<file path="src/rtl/ingress_drop_fifo.sv">
// Per-port ingress packet buffer with show-ahead output, selectable overflow policy
// (drop incoming or overwrite oldest) and a saturating discard counter.
module ingress_drop_fifo #(
   parameter int DEPTH       = 8,
   parameter int DATA_W      = 8,
   parameter int SRC_W       = 4,
   parameter int TGT_W       = 4,
   parameter int DROP_OLDEST = 0,
   parameter int AF_THRESH   = DEPTH - 2,
   parameter int CNT_W       = 16
) (
   input  logic                       clk,
   input  logic                       rst_n,
   input  logic                       valid_in,
   input  logic [SRC_W-1:0]           source_in,
   input  logic [TGT_W-1:0]           target_in,
   input  logic [DATA_W-1:0]          data_in,
   output logic                       pkt_valid,
   output logic [SRC_W-1:0]           pkt_source,
   output logic [TGT_W-1:0]           pkt_target,
   output logic [DATA_W-1:0]          pkt_data,
   input  logic                       pkt_ready,
   output logic                       fifo_full,
   output logic                       fifo_empty,
   output logic                       almost_full,
   output logic [$clog2(DEPTH+1)-1:0] level,
   output logic                       drop_pulse,
   output logic [CNT_W-1:0]           drop_count,
   input  logic                       clr_stats
);

   localparam int PTR_W   = $clog2(DEPTH);
   localparam int LVL_W   = $clog2(DEPTH+1);
   localparam int ENTRY_W = SRC_W + TGT_W + DATA_W;

   logic [ENTRY_W-1:0] r_mem [DEPTH];
   logic [PTR_W-1:0]   r_rdPtr;
   logic [PTR_W-1:0]   r_wrPtr;
   logic [LVL_W-1:0]   r_level;
   logic               r_dropPulse;
   logic [CNT_W-1:0]   r_dropCount;

   logic               w_empty;
   logic               w_full;
   logic               w_pop;
   logic               w_push;
   logic               w_nullDrop;
   logic               w_fullDrop;
   logic               w_overwrite;
   logic               w_write;
   logic               w_drop;
   logic               w_incr;
   logic               w_decr;
   logic [ENTRY_W-1:0] w_head;

   // Explicit wrap so that non-power-of-two depths index correctly.
   function automatic logic [PTR_W-1:0] nextPtr(input logic [PTR_W-1:0] p);
      return (p == PTR_W'(DEPTH-1)) ? '0 : p + PTR_W'(1);
   endfunction

   assign w_empty     = (r_level == '0);
   assign w_full      = (r_level == LVL_W'(DEPTH));
   assign w_pop       = !w_empty && pkt_ready;
   assign w_push      = valid_in && (target_in != '0);
   assign w_nullDrop  = valid_in && (target_in == '0);
   assign w_fullDrop  = w_push && w_full && !w_pop;
   assign w_overwrite = w_fullDrop && (DROP_OLDEST != 0);
   assign w_write     = w_push && (!w_full || w_pop || (DROP_OLDEST != 0));
   assign w_drop      = w_nullDrop || w_fullDrop;

   // An overwrite replaces the oldest entry, so occupancy is unchanged.
   assign w_incr      = w_write && !w_pop && !w_overwrite;
   assign w_decr      = w_pop && !w_write;

   always_ff @(posedge clk) begin
      if (w_write) begin
         r_mem[r_wrPtr] <= {source_in, target_in, data_in};
      end
   end

   always_ff @(posedge clk or negedge rst_n) begin
      if (!rst_n) begin
         r_rdPtr <= '0;
         r_wrPtr <= '0;
         r_level <= '0;
      end else begin
         if (w_write) begin
            r_wrPtr <= nextPtr(r_wrPtr);
         end
         if (w_pop || w_overwrite) begin
            r_rdPtr <= nextPtr(r_rdPtr);
         end
         if (w_incr) begin
            r_level <= r_level + LVL_W'(1);
         end else if (w_decr) begin
            r_level <= r_level - LVL_W'(1);
         end
      end
   end

   // Clear wins over a coincident drop; the strobe still reports the drop.
   always_ff @(posedge clk or negedge rst_n) begin
      if (!rst_n) begin
         r_dropPulse <= 1'b0;
         r_dropCount <= '0;
      end else begin
         r_dropPulse <= w_drop;
         if (clr_stats) begin
            r_dropCount <= '0;
         end else if (w_drop && (r_dropCount != {CNT_W{1'b1}})) begin
            r_dropCount <= r_dropCount + CNT_W'(1);
         end
      end
   end

   assign w_head      = r_mem[r_rdPtr];

   assign pkt_valid   = !w_empty;
   assign pkt_source  = w_empty ? '0 : w_head[ENTRY_W-1 -: SRC_W];
   assign pkt_target  = w_empty ? '0 : w_head[DATA_W +: TGT_W];
   assign pkt_data    = w_empty ? '0 : w_head[DATA_W-1:0];

   assign fifo_full   = w_full;
   assign fifo_empty  = w_empty;
   assign almost_full = (r_level >= LVL_W'(AF_THRESH));
   assign level       = r_level;
   assign drop_pulse  = r_dropPulse;
   assign drop_count  = r_dropCount;

endmodule

</file>
<file path="config.mk">
export PLATFORM = ihp-sg13g2
export DESIGN_NAME = ingress_drop_fifo
export DESIGN_NICKNAME = d
export VERILOG_FILES = /design/src/rtl/ingress_drop_fifo.sv
export SDC_FILE = /design/constraint.sdc
export NUM_CORES = 1
export LEC_CHECK = 0
export BUFFER_PORTS_ARGS = -buffer_cell sg13g2_buf_4
export CAP_MARGIN = 15
export CORE_MARGIN = 22
export CORE_UTILIZATION = 40
export DETAILED_ROUTE_END_ITERATION = 8
export PLACE_DENSITY_LB_ADDON = 0.3
export SETUP_SLACK_MARGIN = 0.1
export SYNTH_ARGS = -nofsm -noshare
export SYNTH_HDL_FRONTEND = slang
export SYNTH_SLANG_ARGS = --single-unit
</file>
<file path="constraint.sdc">
create_clock -name clk -period 1.7 [get_ports clk]
set_clock_uncertainty 0.2 [all_clocks]
set_input_delay 0.34 -clock clk [delete_from_list [all_inputs] [get_ports clk]]
set_output_delay 0.34 -clock clk [all_outputs]
set_load 0.03 [all_outputs]
</file>
==> results of run 1 <==
-- cells by family (layout without fill, tap and decap cells) --
family          after synthesis  in the layout
mux                         162            162
flops                       155            155
simple gates                119            119
buf+inv                      69            233
compound gates               46             46
xor+xnor                      9              9
other cells                   1            128
-- metal layers --
layer	GRT usage [%]	wire length, um	vias to the layer above
Metal1	-	-	2608
Metal2	16.5	13700	2289
Metal4	0	297	0
Metal3	11.0	11700	63
Metal5	0	0	-
-- synth_stat cells (all sizes together) --
cell	number	share of area (%)
dfrbpq	155	56
mux2	130	17
buf	57	5.0
mux4	32	9.0
a21oi	31	2.1
nand2	28	1.5
nand2b	19	1.3
nor2	13	0.69
nor3	13	0.87
inv	12	0.48
nand3	12	0.80
xnor2	9	0.96
nand4	7	0.56
and2	6	0.40
o21ai	6	0.40
a21o	5	0.47
or2	5	0.35
and3	4	0.37
nor2b	4	0.27
nor4	3	0.32
or3	3	0.28
a221oi	2	0.21
a22oi	2	0.16
or4	2	0.21
tiehi	1	0.053
-- sequential cells by signal, summed over array words and instances, names as in the netlist --
name and cells:
drop_pulse 1, r_wrPtr 3, r_mem 128, level 4, r_rdPtr 3, drop_count 16
-- worst max-delay path by stage --
stage                          to  slack (ps)
floorplan            r_mem[7][10]          80
global placement      r_mem[4][3]        -130
detailed placement    r_mem[5][3]        -170
CTS                 pkt_target[2]        -120
global route        pkt_target[2]        -180
finish              pkt_target[2]        -110
-- final cells by class --
type	instances	area [um^2]
clock buffer	49	1500
fill	1707	15300
sequential	155	7600
tie	128	929
clock inverter	5	27.2
inverter	12	78.0
multi-input combinational	336	5410
timing repair buffer	167	2550
-- cells in the final DEF, fill, tap and decap left out, types with 5 or more instances in the layout --
| master | instances |
|---|---|
| nand4_1 | 7 |
| nor3_1 | 11 |
| mux2_1 | 122 |
| xnor2_1 | 9 |
| dfrbpq_1 | 150 |
| mux2_2 | 8 |
| a21oi_2 | 15 |
| mux4_1 | 32 |
| nor2_1 | 10 |
| buf_2 | 19 |
| buf_8 | 65 |
| a21o_1 | 5 |
| nand2_2 | 8 |
| dfrbpq_2 | 5 |
| buf_4 | 53 |
| tiehi | 128 |
| dlygate4sd3_1 | 14 |
| nand2_1 | 20 |
| buf_1 | 42 |
| o21ai_1 | 6 |
| inv_1 | 16 |
| nand2b_1 | 19 |
| nand3_1 | 12 |
| a21oi_1 | 16 |
| buf_16 | 23 |
-- power by group through the flow --
stage / sequential [mW] / combinational (mW) / clock [mW]
floorplan: 7.58 / 3.61 / 0
global placement: 7.79 / 4.80 / 0
detailed placement: 7.85 / 4.88 / 0
CTS: 7.83 / 5.65 / 4.08
global route: 7.96 / 6.17 / 4.25
finish: 7.82 / 5.78 / 4.04
-- critical path: stages (launching register included) --
cell and delay (ps):
dfrbpq_2 200, buf_16 90, buf_16 80, mux4_1 230, nand2_2 70, a21oi_2 120
buf_8 110
-- what timing repair did --
| item | 4_1_cts | 5_1_grt |
|---|---|---|
| hold buffers | 14 | 0 |
| setup buffers | 4 | 14 |
| gates cloned | 0 | 0 |
| endpoints found under the setup margin | 32 | 136 |
| pin swaps | 11 | 15 |
| hold endpoints to repair | 102 | 0 |
| resized for setup | 53 | 30 |
==> reports/results.ini, run 1 <==
[outcome]
result_of_the_run = finished, violations left
violations = fanout limit, setup timing

[floorplan]
fp.coreArea_um2 = 33400
floorplan.die_area_um2 = 52200
die-width_um = 228
initial_utilization_pct = 40.8
die-height_um = 228
fp-row-count = 48
num_tap_cells = 0
top_level_ports = 62

[global_route]
largest_net_degree_at_the_start_of_global_routing = 17
grt_util_all_layers_pct = 6.73
first_global_vias = 5466
remaining_overflow_grt = 0
first_pass_grt_wire_length_um = 39600
grt_antenna_before_repair = 0

[job]
max-cap-violations = 0

[routing]
remaining_drc_errors = 0
vias_per_cell = 5.82
postRouteWirelength_um = 25700
detailroute.via_count = 4960
initialDrtViolationCount = 180
drt-pass1-iter-count = 4
post_drt_wl_per_cell_um = 30.2
remaining_antenna_violation_count = 0

[yosys]
post_synth_and_or_nand_nor_area_fraction_pct = 7.91
synth_compound_area_share_pct = 3.31
synthXorXnorAreaFrac_pct = 0.961
synth-seq-cells = 155
synth_cell_type_count = 33
synth_comb_area_leader = multiplexers
synth_area_um2 = 13600
syn_avg_cell_area_um2 = 24.2
syn_inst = 561
synthMuxAreaShare_pct = 26.4
synth-warning-count = 1
ys_seq_area_share_pct = 55.8

[layout]
final_cell_area_um2 = 18100
layout.cells.non_filler = 852
antenna_cells = 0
fin_nets = 870
drive_gt1_share_pct = 24.5
util_after_layout_pct = 54.3
area_delta_synth_final_pct = 33.1

[timing]
setup_viol = 16
final_max_slew_viol_count = 0
worst_pin_slew_ps = 244
worst_slack_ps = -112
min_period_ps = 1810
totalNegativeSetupSlack_ps = -1010
finalCritPeriodShare_pct = 107
max_fanout_violation_count = 1
timing.max_slew.rel_slack_pct = 90.3
max_freq_ghz = 0.552
fin_hold_ws_ps = 115
finalHoldViolations = 0
grt_setup_unrepaired = yes

[cts]
cts.sinks = 155
cts-htree-levels = 5
max-clock-path-buffers = 3
clk_pin_slew_worst_paths_ps = 30
later_pin_clock_latency_in_the_skew_report_ps = 370
clk_root_buffer_cell = buf_8
tritoncts.num_buffers = 49
cts_tree = done

[worst_setup_path]
rr_startpoint = level[0]
cp-startpoint = r_rdPtr[0]
rr_endpoint = r_mem[1][5]
crit_path_category = reg2out
worst-path-max-fanout = 8
reg2reg_setup_slack_ps = 140
critical_path_required_ps = 1160
r2r.worst_path.cells = 8
worstPathArrival_ps = 1270
cp-end-kind = primary output
cp-start-kind = register

[power_and_ir_drop]
power.share.switching_pct = 23.4
power_frac_seq_pct = 44.3
vdd_drop_max_uv = 9090
p_clk_share_pct = 22.9
comb_power_share_pct = 32.8
power_report.internal_total_mw = 13.5
total_power_mw = 17.6
p_switching_mw = 4.13
power_density_nw_per_um2 = 974
p_leak_nw = 1120

[place]
place_hpwl_um = 18500
dp_area_um2 = 15600
number_of_port_buffers = 61
placed_cells = 766
routabilityCongestion = 0.516
post-place-ws_ps = -167

[hold_path]
min_delay_path_depth = 2
hold_path_class = reg2reg
whs_endpoint = drop_count[3]
hold_path.startpoint = drop_count[3]

(Power assumes the default switching activity.)
==> run 2, diff against run 1 <==
--- a/config.mk
+++ b/config.mk
@@ -7,6 +7,8 @@
 export LEC_CHECK = 0
 export BUFFER_PORTS_ARGS = -buffer_cell sg13g2_buf_4
 export CAP_MARGIN = 15
+export CELL_PAD_IN_SITES_DETAIL_PLACEMENT = 1
+export CELL_PAD_IN_SITES_GLOBAL_PLACEMENT = 1
 export CORE_MARGIN = 22
 export CORE_UTILIZATION = 40
 export DETAILED_ROUTE_END_ITERATION = 8
==> run 2 against run 1 <==
Compared with the run above: the run still ends with fanout limit, setup timing unresolved; global-route usage up 0.25 points; setup slack lost 1.6 ps; cell count rose by 2.0%; via count is 3.2% higher; clock-buffer cell count grew 1; flip-flop and latch count unchanged; non-clock buffer count increased by 16; clock power about the same; final area is 4.8% higher; sequential power hardly changed; largest cell class unchanged.
==> reports/results.ini, run 2 (synthesis results as in run 1) <==
[power_and_ir_drop]
power_density_nw_per_um2 = 970  ; -0.43%
p_leak_nw = 1010  ; -9.4%
power_frac_seq_pct = 42.5  ; -1.8 points
p_switching_mw = 4.35  ; +5.3%
comb_power_share_pct = 35.4  ; +2.6 points
p_clk_share_pct = 22.1  ; -0.8 points
power_report.internal_total_mw = 14.0  ; +4.0%
vdd_drop_max_uv = 9370  ; +3.0%
power.share.switching_pct = 23.6  ; +0.23 points

[layout]
layout_common_cells = dfrbpq_1 (148), tiehi (128), mux2_1 (122)
drive_gt1_share_pct = 27.5  ; +3.0 points
layout.filler_cells = 1901  ; +11%
footprint_of_the_multi_input_gates_um2 = 5450  ; +0.67%
mostFrequentLayoutCell = dfrbpq_1
antenna_cells = 0  ; unchanged
max_flop_register = r_mem
ff_latch_area_um2 = 7610  ; about the same
number_of_flip_flops_under_the_largest_register_name = 128  ; unchanged
fin_nets = 886  ; +1.8%
area_delta_synth_final_pct = 39.4
layout.cells.non_filler = 869  ; +2.0%

[cts]
clk_pin_slew_worst_paths_ps = 30  ; about the same
tritoncts.num_buffers = 49  ; unchanged
max-clock-path-buffers = 3  ; unchanged
cts_tree = done
clk_root_buffer_cell = buf_8
cts.sinks = 155  ; unchanged
cts-htree-levels = 5  ; unchanged
later_pin_clock_latency_in_the_skew_report_ps = 380  ; about the same

[timing]
finalHoldViolations = 0  ; unchanged
max_freq_ghz = 0.551  ; about the same
worst_slack_ps = -113  ; -1.61 ps
max_fanout_violation_count = 1  ; unchanged
grt_setup_unrepaired = yes
timing.max_slew.rel_slack_pct = 88.9  ; -1.3 points
finalCritPeriodShare_pct = 107  ; about the same
setup_viol = 16  ; unchanged
min_period_ps = 1810  ; +1.61 ps
final_max_slew_viol_count = 0  ; unchanged
worst_pin_slew_ps = 277  ; +32.8 ps

[place]
placed_cells = 762  ; -0.52%
number_of_port_buffers = 61  ; unchanged
place_hpwl_um = 19000  ; +3.0%
routabilityCongestion = 0.505  ; -2.1%
post-place-ws_ps = -33.2  ; +134 ps

[global_route]
first_pass_grt_wire_length_um = 41200  ; +4.0%
grt_util_all_layers_pct = 6.98  ; +0.25 points
remaining_overflow_grt = 0  ; unchanged
largest_net_degree_at_the_start_of_global_routing = 17  ; unchanged
first_global_vias = 5633  ; +3.1%
grt_antenna_before_repair = 0  ; unchanged

[worst_setup_path]
cp_slowest_stage_delay_ps = 210  ; -20 ps
crit_path_category = reg2out
timing.critical_path.max_delay_family = buffers and inverters
crit_cells = 6  ; unchanged
worst-path-buf-inv = 3  ; unchanged
worstPathArrival_ps = 1270  ; about the same
worst-path-max-fanout = 7  ; -1
critical_path_required_ps = 1160  ; about the same
cp-start-kind = register
cp-end-kind = primary output
crit_path_cell_trace = buf_16, buf_2, mux4_1, nand2b_1, a21oi_2, buf_8
r2r.worst_path.cells = 11  ; +3
critical-path-slowest-cell = dfrbpq_2

[routing]
vias_per_cell = 5.89  ; +1.1%
drt-pass1-iter-count = 4  ; unchanged
dr_wl_metal3_um = 12200  ; +4.3%
postRouteWirelength_um = 28200  ; +9.7%
initialDrtViolationCount = 194  ; +7.8%
detailroute.wirelength.metal4_um = 195  ; -34%
wl_metal2_um = 15800  ; +15%
remaining_drc_errors = 0  ; unchanged
post_drt_wl_per_cell_um = 32.5  ; +7.5%
detailroute.via_count = 5117  ; +3.2%
remaining_antenna_violation_count = 0  ; unchanged

[job]
max-cap-violations = 0  ; unchanged

[outcome]
violations = fanout limit, setup timing
result_of_the_run = finished, violations left

[floorplan]
fp.coreArea_um2 = 33400  ; unchanged
floorplan.die_area_um2 = 52200  ; unchanged
fp-row-count = 48  ; unchanged
num_tap_cells = 0  ; unchanged
top_level_ports = 62  ; unchanged
die-width_um = 228  ; unchanged
die-height_um = 228  ; unchanged
initial_utilization_pct = 40.8  ; unchanged

[hold_path]
min_delay_path_depth = 4  ; +2
hold_path_class = in2reg

[run 2: cell types whose count changed in the layout (fill, tap and decap cells not counted), sizes merged]
cell and change:
buf +15, dlygate4sd3 +2
[run 2: path summary, 6_finish.rpt]
check                                  from      endpoint  slack, ps
worst min-delay path              pkt_ready      level[3]         90
min in group asynchronous             rst_n      level[2]        350
worst min register to register  r_mem[2][4]   r_mem[2][4]        120
worst max-delay path             r_rdPtr[0]   pkt_data[6]       -110
max in group asynchronous             rst_n    r_rdPtr[2]        600
worst max register to register     level[1]  r_mem[2][10]         30
[run 2: per-stage QoR]
stage / TNS [ps] / hold WS, ps / power [mW] / area, um^2 / util (%)
after floorplan: 0 / 98.5 / 11.2 / 14700 / -
after global placement: -2.41 / 103 / 12.6 / 15600 / 46.6
after detailed placement: -255 / 111 / 12.8 / 15600 / 46.6
after CTS: -1520 / 66.3 / 17.9 / 18000 / 54.0
after global routing: -3180 / 75.4 / 19.1 / 19000 / 56.8
final: -1200 / 88.7 / 18.4 / 19000 / 56.8
[run 2: what timing repair did]
action	4_1_cts	5_1_grt
pin swaps	17	23
hold buffers	16	0
setup buffers	8	28
endpoints found under the hold margin	101	0
cloned	0	0
endpoints found under the setup margin	31	157
gates resized for setup	73	88
[run 2: worst reg2reg max path, delay by kind of cell (launching register included)]
kind                   cells  stage delay (ps)
buffers and inverters      6              600
DFF                        1              190
muxes                      1              180
and+or+nand+nor            4              400
[run 2: area by class of cell]
class / count / share of cell area (%)
sequential: 155 / 40.1
multi-input combinational: 336 / 28.7
timing repair buffer: 183 / 17.7
clock buffer: 50 / 7.97
tie: 128 / 4.90
inverter: 12 / 0.498
clock inverter: 5 / 0.144
[run 2: layer usage]
metal,global-route usage [%],share of wire (%),up-vias
Metal1,-,-,2653
Metal2,17.3,56,2423
Metal3,11.3,43,39
Metal4,0,0.69,2
Metal5,0,0.0035,-
[run 2: power by group through the flow]
stage,Clock [mW],Sequential [mW],Combinational (mW)
after global routing,4.28,7.94,6.91
after detailed placement,0,7.82,4.97
final,4.07,7.81,6.51
after CTS,4.08,7.80,5.98
after global placement,0,7.74,4.89
after floorplan,0,7.58,3.61
==> run 3, diff against run 2 <==
--- a/config.mk
+++ b/config.mk
@@ -14,6 +14,7 @@
 export DETAILED_ROUTE_END_ITERATION = 8
 export PLACE_DENSITY_LB_ADDON = 0.3
 export SETUP_SLACK_MARGIN = 0.1
+export SLEW_MARGIN = 0
 export SYNTH_ARGS = -nofsm -noshare
 export SYNTH_HDL_FRONTEND = slang
 export SYNTH_SLANG_ARGS = --single-unit
==> constraint.sdc (replaced) <==
create_clock -name clk -period 1.83 [get_ports clk]
set_clock_uncertainty 0.2 [all_clocks]
set_input_delay 0.366 -clock clk [delete_from_list [all_inputs] [get_ports clk]]
set_output_delay 0.366 -clock clk [all_outputs]
set_load 0.03 [all_outputs]
==> run 3 against run 2 <==
Compared with the run above: the run ends with fanout limit unresolved; setup slack improved by 150 ps; sequential power down 7.4%; power decreased by 11%; register-to-register slack better by 170 ps; die area unchanged; clock power shrank 7.6%; core utilization is 3.8 points lower; largest cell class unchanged; cell count shrank 4.5%; largest power group unchanged; first-iteration DRC count increased by 0.52%; via count decreased by 4.1%; critical path type unchanged.
==> reports/results.ini, run 3 (synthesis results as in run 1) <==
[cts]
clk_root_buffer_cell = buf_8
cts_tree = done
max-clock-path-buffers = 3  ; unchanged
later_pin_clock_latency_in_the_skew_report_ps = 370  ; about the same
cts.sinks = 155  ; unchanged
tritoncts.num_buffers = 49  ; unchanged
cts-htree-levels = 5  ; unchanged
clk_pin_slew_worst_paths_ps = 30  ; about the same

[layout]
layout_common_cells = dfrbpq_1 (150), tiehi (128), mux2_1 (122)
drive_gt1_share_pct = 23.4  ; -4.1 points
layout.cells.non_filler = 830  ; -4.5%
number_of_flip_flops_under_the_largest_register_name = 128  ; unchanged
mostFrequentLayoutCell = dfrbpq_1
area_delta_synth_final_pct = 30.0
max_flop_register = r_mem
antenna_cells = 0  ; unchanged
fin_nets = 848  ; -4.3%

[global_route]
first_global_vias = 5591  ; -0.75%
grt_util_metal3_pct = 10.8  ; -0.46 points
global_route.usage.metal2_pct = 17.6  ; +0.25 points
first_pass_grt_wire_length_um = 41000  ; -0.68%
largest_net_degree_at_the_start_of_global_routing = 17  ; unchanged
grt_util_all_layers_pct = 6.92  ; -0.056 points
busiest_layer = Metal2
grt_antenna_before_repair = 0  ; unchanged
remaining_overflow_grt = 0  ; unchanged
use_metal4_pct = 0.0937  ; +0.094 points

[timing]
finalCritPeriodShare_pct = 98.2
worst_pin_slew_ps = 247  ; -29.9 ps
min_period_ps = 1800
finalHoldViolations = 0  ; unchanged
setup_viol = 0  ; -16
max_fanout_violation_count = 1  ; unchanged
timing.max_slew.rel_slack_pct = 90.1  ; +1.2 points
max_freq_ghz = 0.556
grt_setup_unrepaired = yes
final_max_slew_viol_count = 0  ; unchanged
totalNegativeSetupSlack_ps = 0  ; +1200 ps
fin_hold_ws_ps = 21.0  ; -67.7 ps

[hold_path]
min_delay_path_depth = 2  ; -2
hold_path.startpoint = data_in[6]
hold_path_class = in2reg
whs_endpoint = r_mem[7][6]

[floorplan]
num_tap_cells = 0  ; unchanged
fp.coreArea_um2 = 33400  ; unchanged
die-width_um = 228  ; unchanged
fp-row-count = 48  ; unchanged
initial_utilization_pct = 40.8  ; unchanged
top_level_ports = 62  ; unchanged
floorplan.die_area_um2 = 52200  ; unchanged
die-height_um = 228  ; unchanged

[worst_setup_path]
cp-end-kind = primary output
worst-path-max-fanout = 7  ; unchanged
rr_startpoint = level[0]
rr_endpoint = r_mem[5][10]
crit_path_category = reg2out
worstPathArrival_ps = 1230  ; -40 ps
critical_path_required_ps = 1260  ; +100 ps
cp-start-kind = register
reg2reg_setup_slack_ps = 200  ; +170 ps
r2r.worst_path.cells = 7  ; -4

[routing]
detailroute.via_count = 4905  ; -4.1%
vias_per_cell = 5.91  ; +0.36%
post_drt_wl_per_cell_um = 31.5  ; -2.9%
drt-pass1-iter-count = 4  ; unchanged
initialDrtViolationCount = 195  ; +0.52%
remaining_drc_errors = 0  ; unchanged
postRouteWirelength_um = 26200  ; -7.3%
remaining_antenna_violation_count = 0  ; unchanged

[power_and_ir_drop]
power_density_nw_per_um2 = 923  ; -4.8%
power_frac_seq_pct = 44.3  ; +1.8 points
p_leak_nw = 1060  ; +5.1%
comb_power_share_pct = 32.7  ; -2.7 points
p_switching_mw = 3.81  ; -12%
p_clk_share_pct = 23.1  ; +1.0 points
power.share.switching_pct = 23.3  ; -0.30 points
vdd_drop_max_uv = 18800  ; +100%
power_report.internal_total_mw = 12.5  ; -11%

[job]
max-cap-violations = 0  ; unchanged

[outcome]
result_of_the_run = finished, violations left
violations = fanout limit

[place]
placed_cells = 759  ; -0.39%
routabilityCongestion = 0.503  ; -0.53%
place_hpwl_um = 19000  ; +0.13%
number_of_port_buffers = 61  ; unchanged

[run 3: repair_timing]
| item | in CTS | in global routing |
|---|---|---|
| pin swaps | 12 | 3 |
| setup endpoints to repair | 18 | 71 |
| hold endpoints to repair | 16 | 4 |
| hold buffers | 6 | 4 |
| gates resized for setup | 58 | 26 |
| setup buffers | 3 | 4 |
[run 3: cell type report]
type / count / area [um^2]
clock buffer: 49 / 1500
inverter: 12 / 65.3
clock inverter: 5 / 27.2
timing repair buffer: 145 / 2160
fill: 1959 / 15700
tie: 128 / 929
multi-input combinational: 336 / 5390
sequential: 155 / 7600
[run 3: how the worst max path moves through the flow]
stage / cells after the start / to / start / slack [ps]
4_1_cts: 6 / pkt_data[6] / r_rdPtr[0] / -10
5_1_grt: 6 / pkt_data[2] / r_rdPtr[1] / -80
3_5_place_dp: 8 / r_mem[6][10] / target_in[3] / -90
3_3_place_gp: 8 / r_mem[6][10] / target_in[3] / -3
2_1_floorplan: 6 / pkt_data[0] / level[0] / 130
6_report: 6 / pkt_data[6] / r_rdPtr[0] / 30
[run 3: power by group through the flow]
stage / sequential (mW) / clock (mW) / combinational [mW]
after floorplan: 7.03 / 0 / 3.26
after global placement: 7.21 / 0 / 4.37
after detailed placement: 7.28 / 0 / 4.45
after CTS: 7.24 / 3.80 / 5.20
after global routing: 7.36 / 3.97 / 5.72
final: 7.23 / 3.76 / 5.33
[run 3: through the flow]
step / total power [mW] / utilization (%) / setup slack, ps / cell area (um^2)
final: 16.3 / 53.0 / 32.1 / 17700
after detailed placement: 11.7 / 46.0 / -88.1 / 15400
after global placement: 11.6 / 46.0 / -3.08 / 15400
after global routing: 17.1 / 53.0 / -82.3 / 17700
after CTS: 16.2 / 52.3 / -10.5 / 17400
after floorplan: 10.3 / - / 132 / 14500
[run 3: worst max-delay path: stages, from the launching register on]
cell and delay, ps:
dfrbpq_2 190, buf_16 90, buf_16 80, mux4_1 190
nand2_1 70, a21oi_2 120, buf_8 110
[run 3: layer usage]
metal,vias up,share of wire (%),wire length (um)
Metal1,2558,-,-
Metal4,0,1.0,270
Metal3,38,44,11400
Metal5,-,0,0
Metal2,2309,55,14500
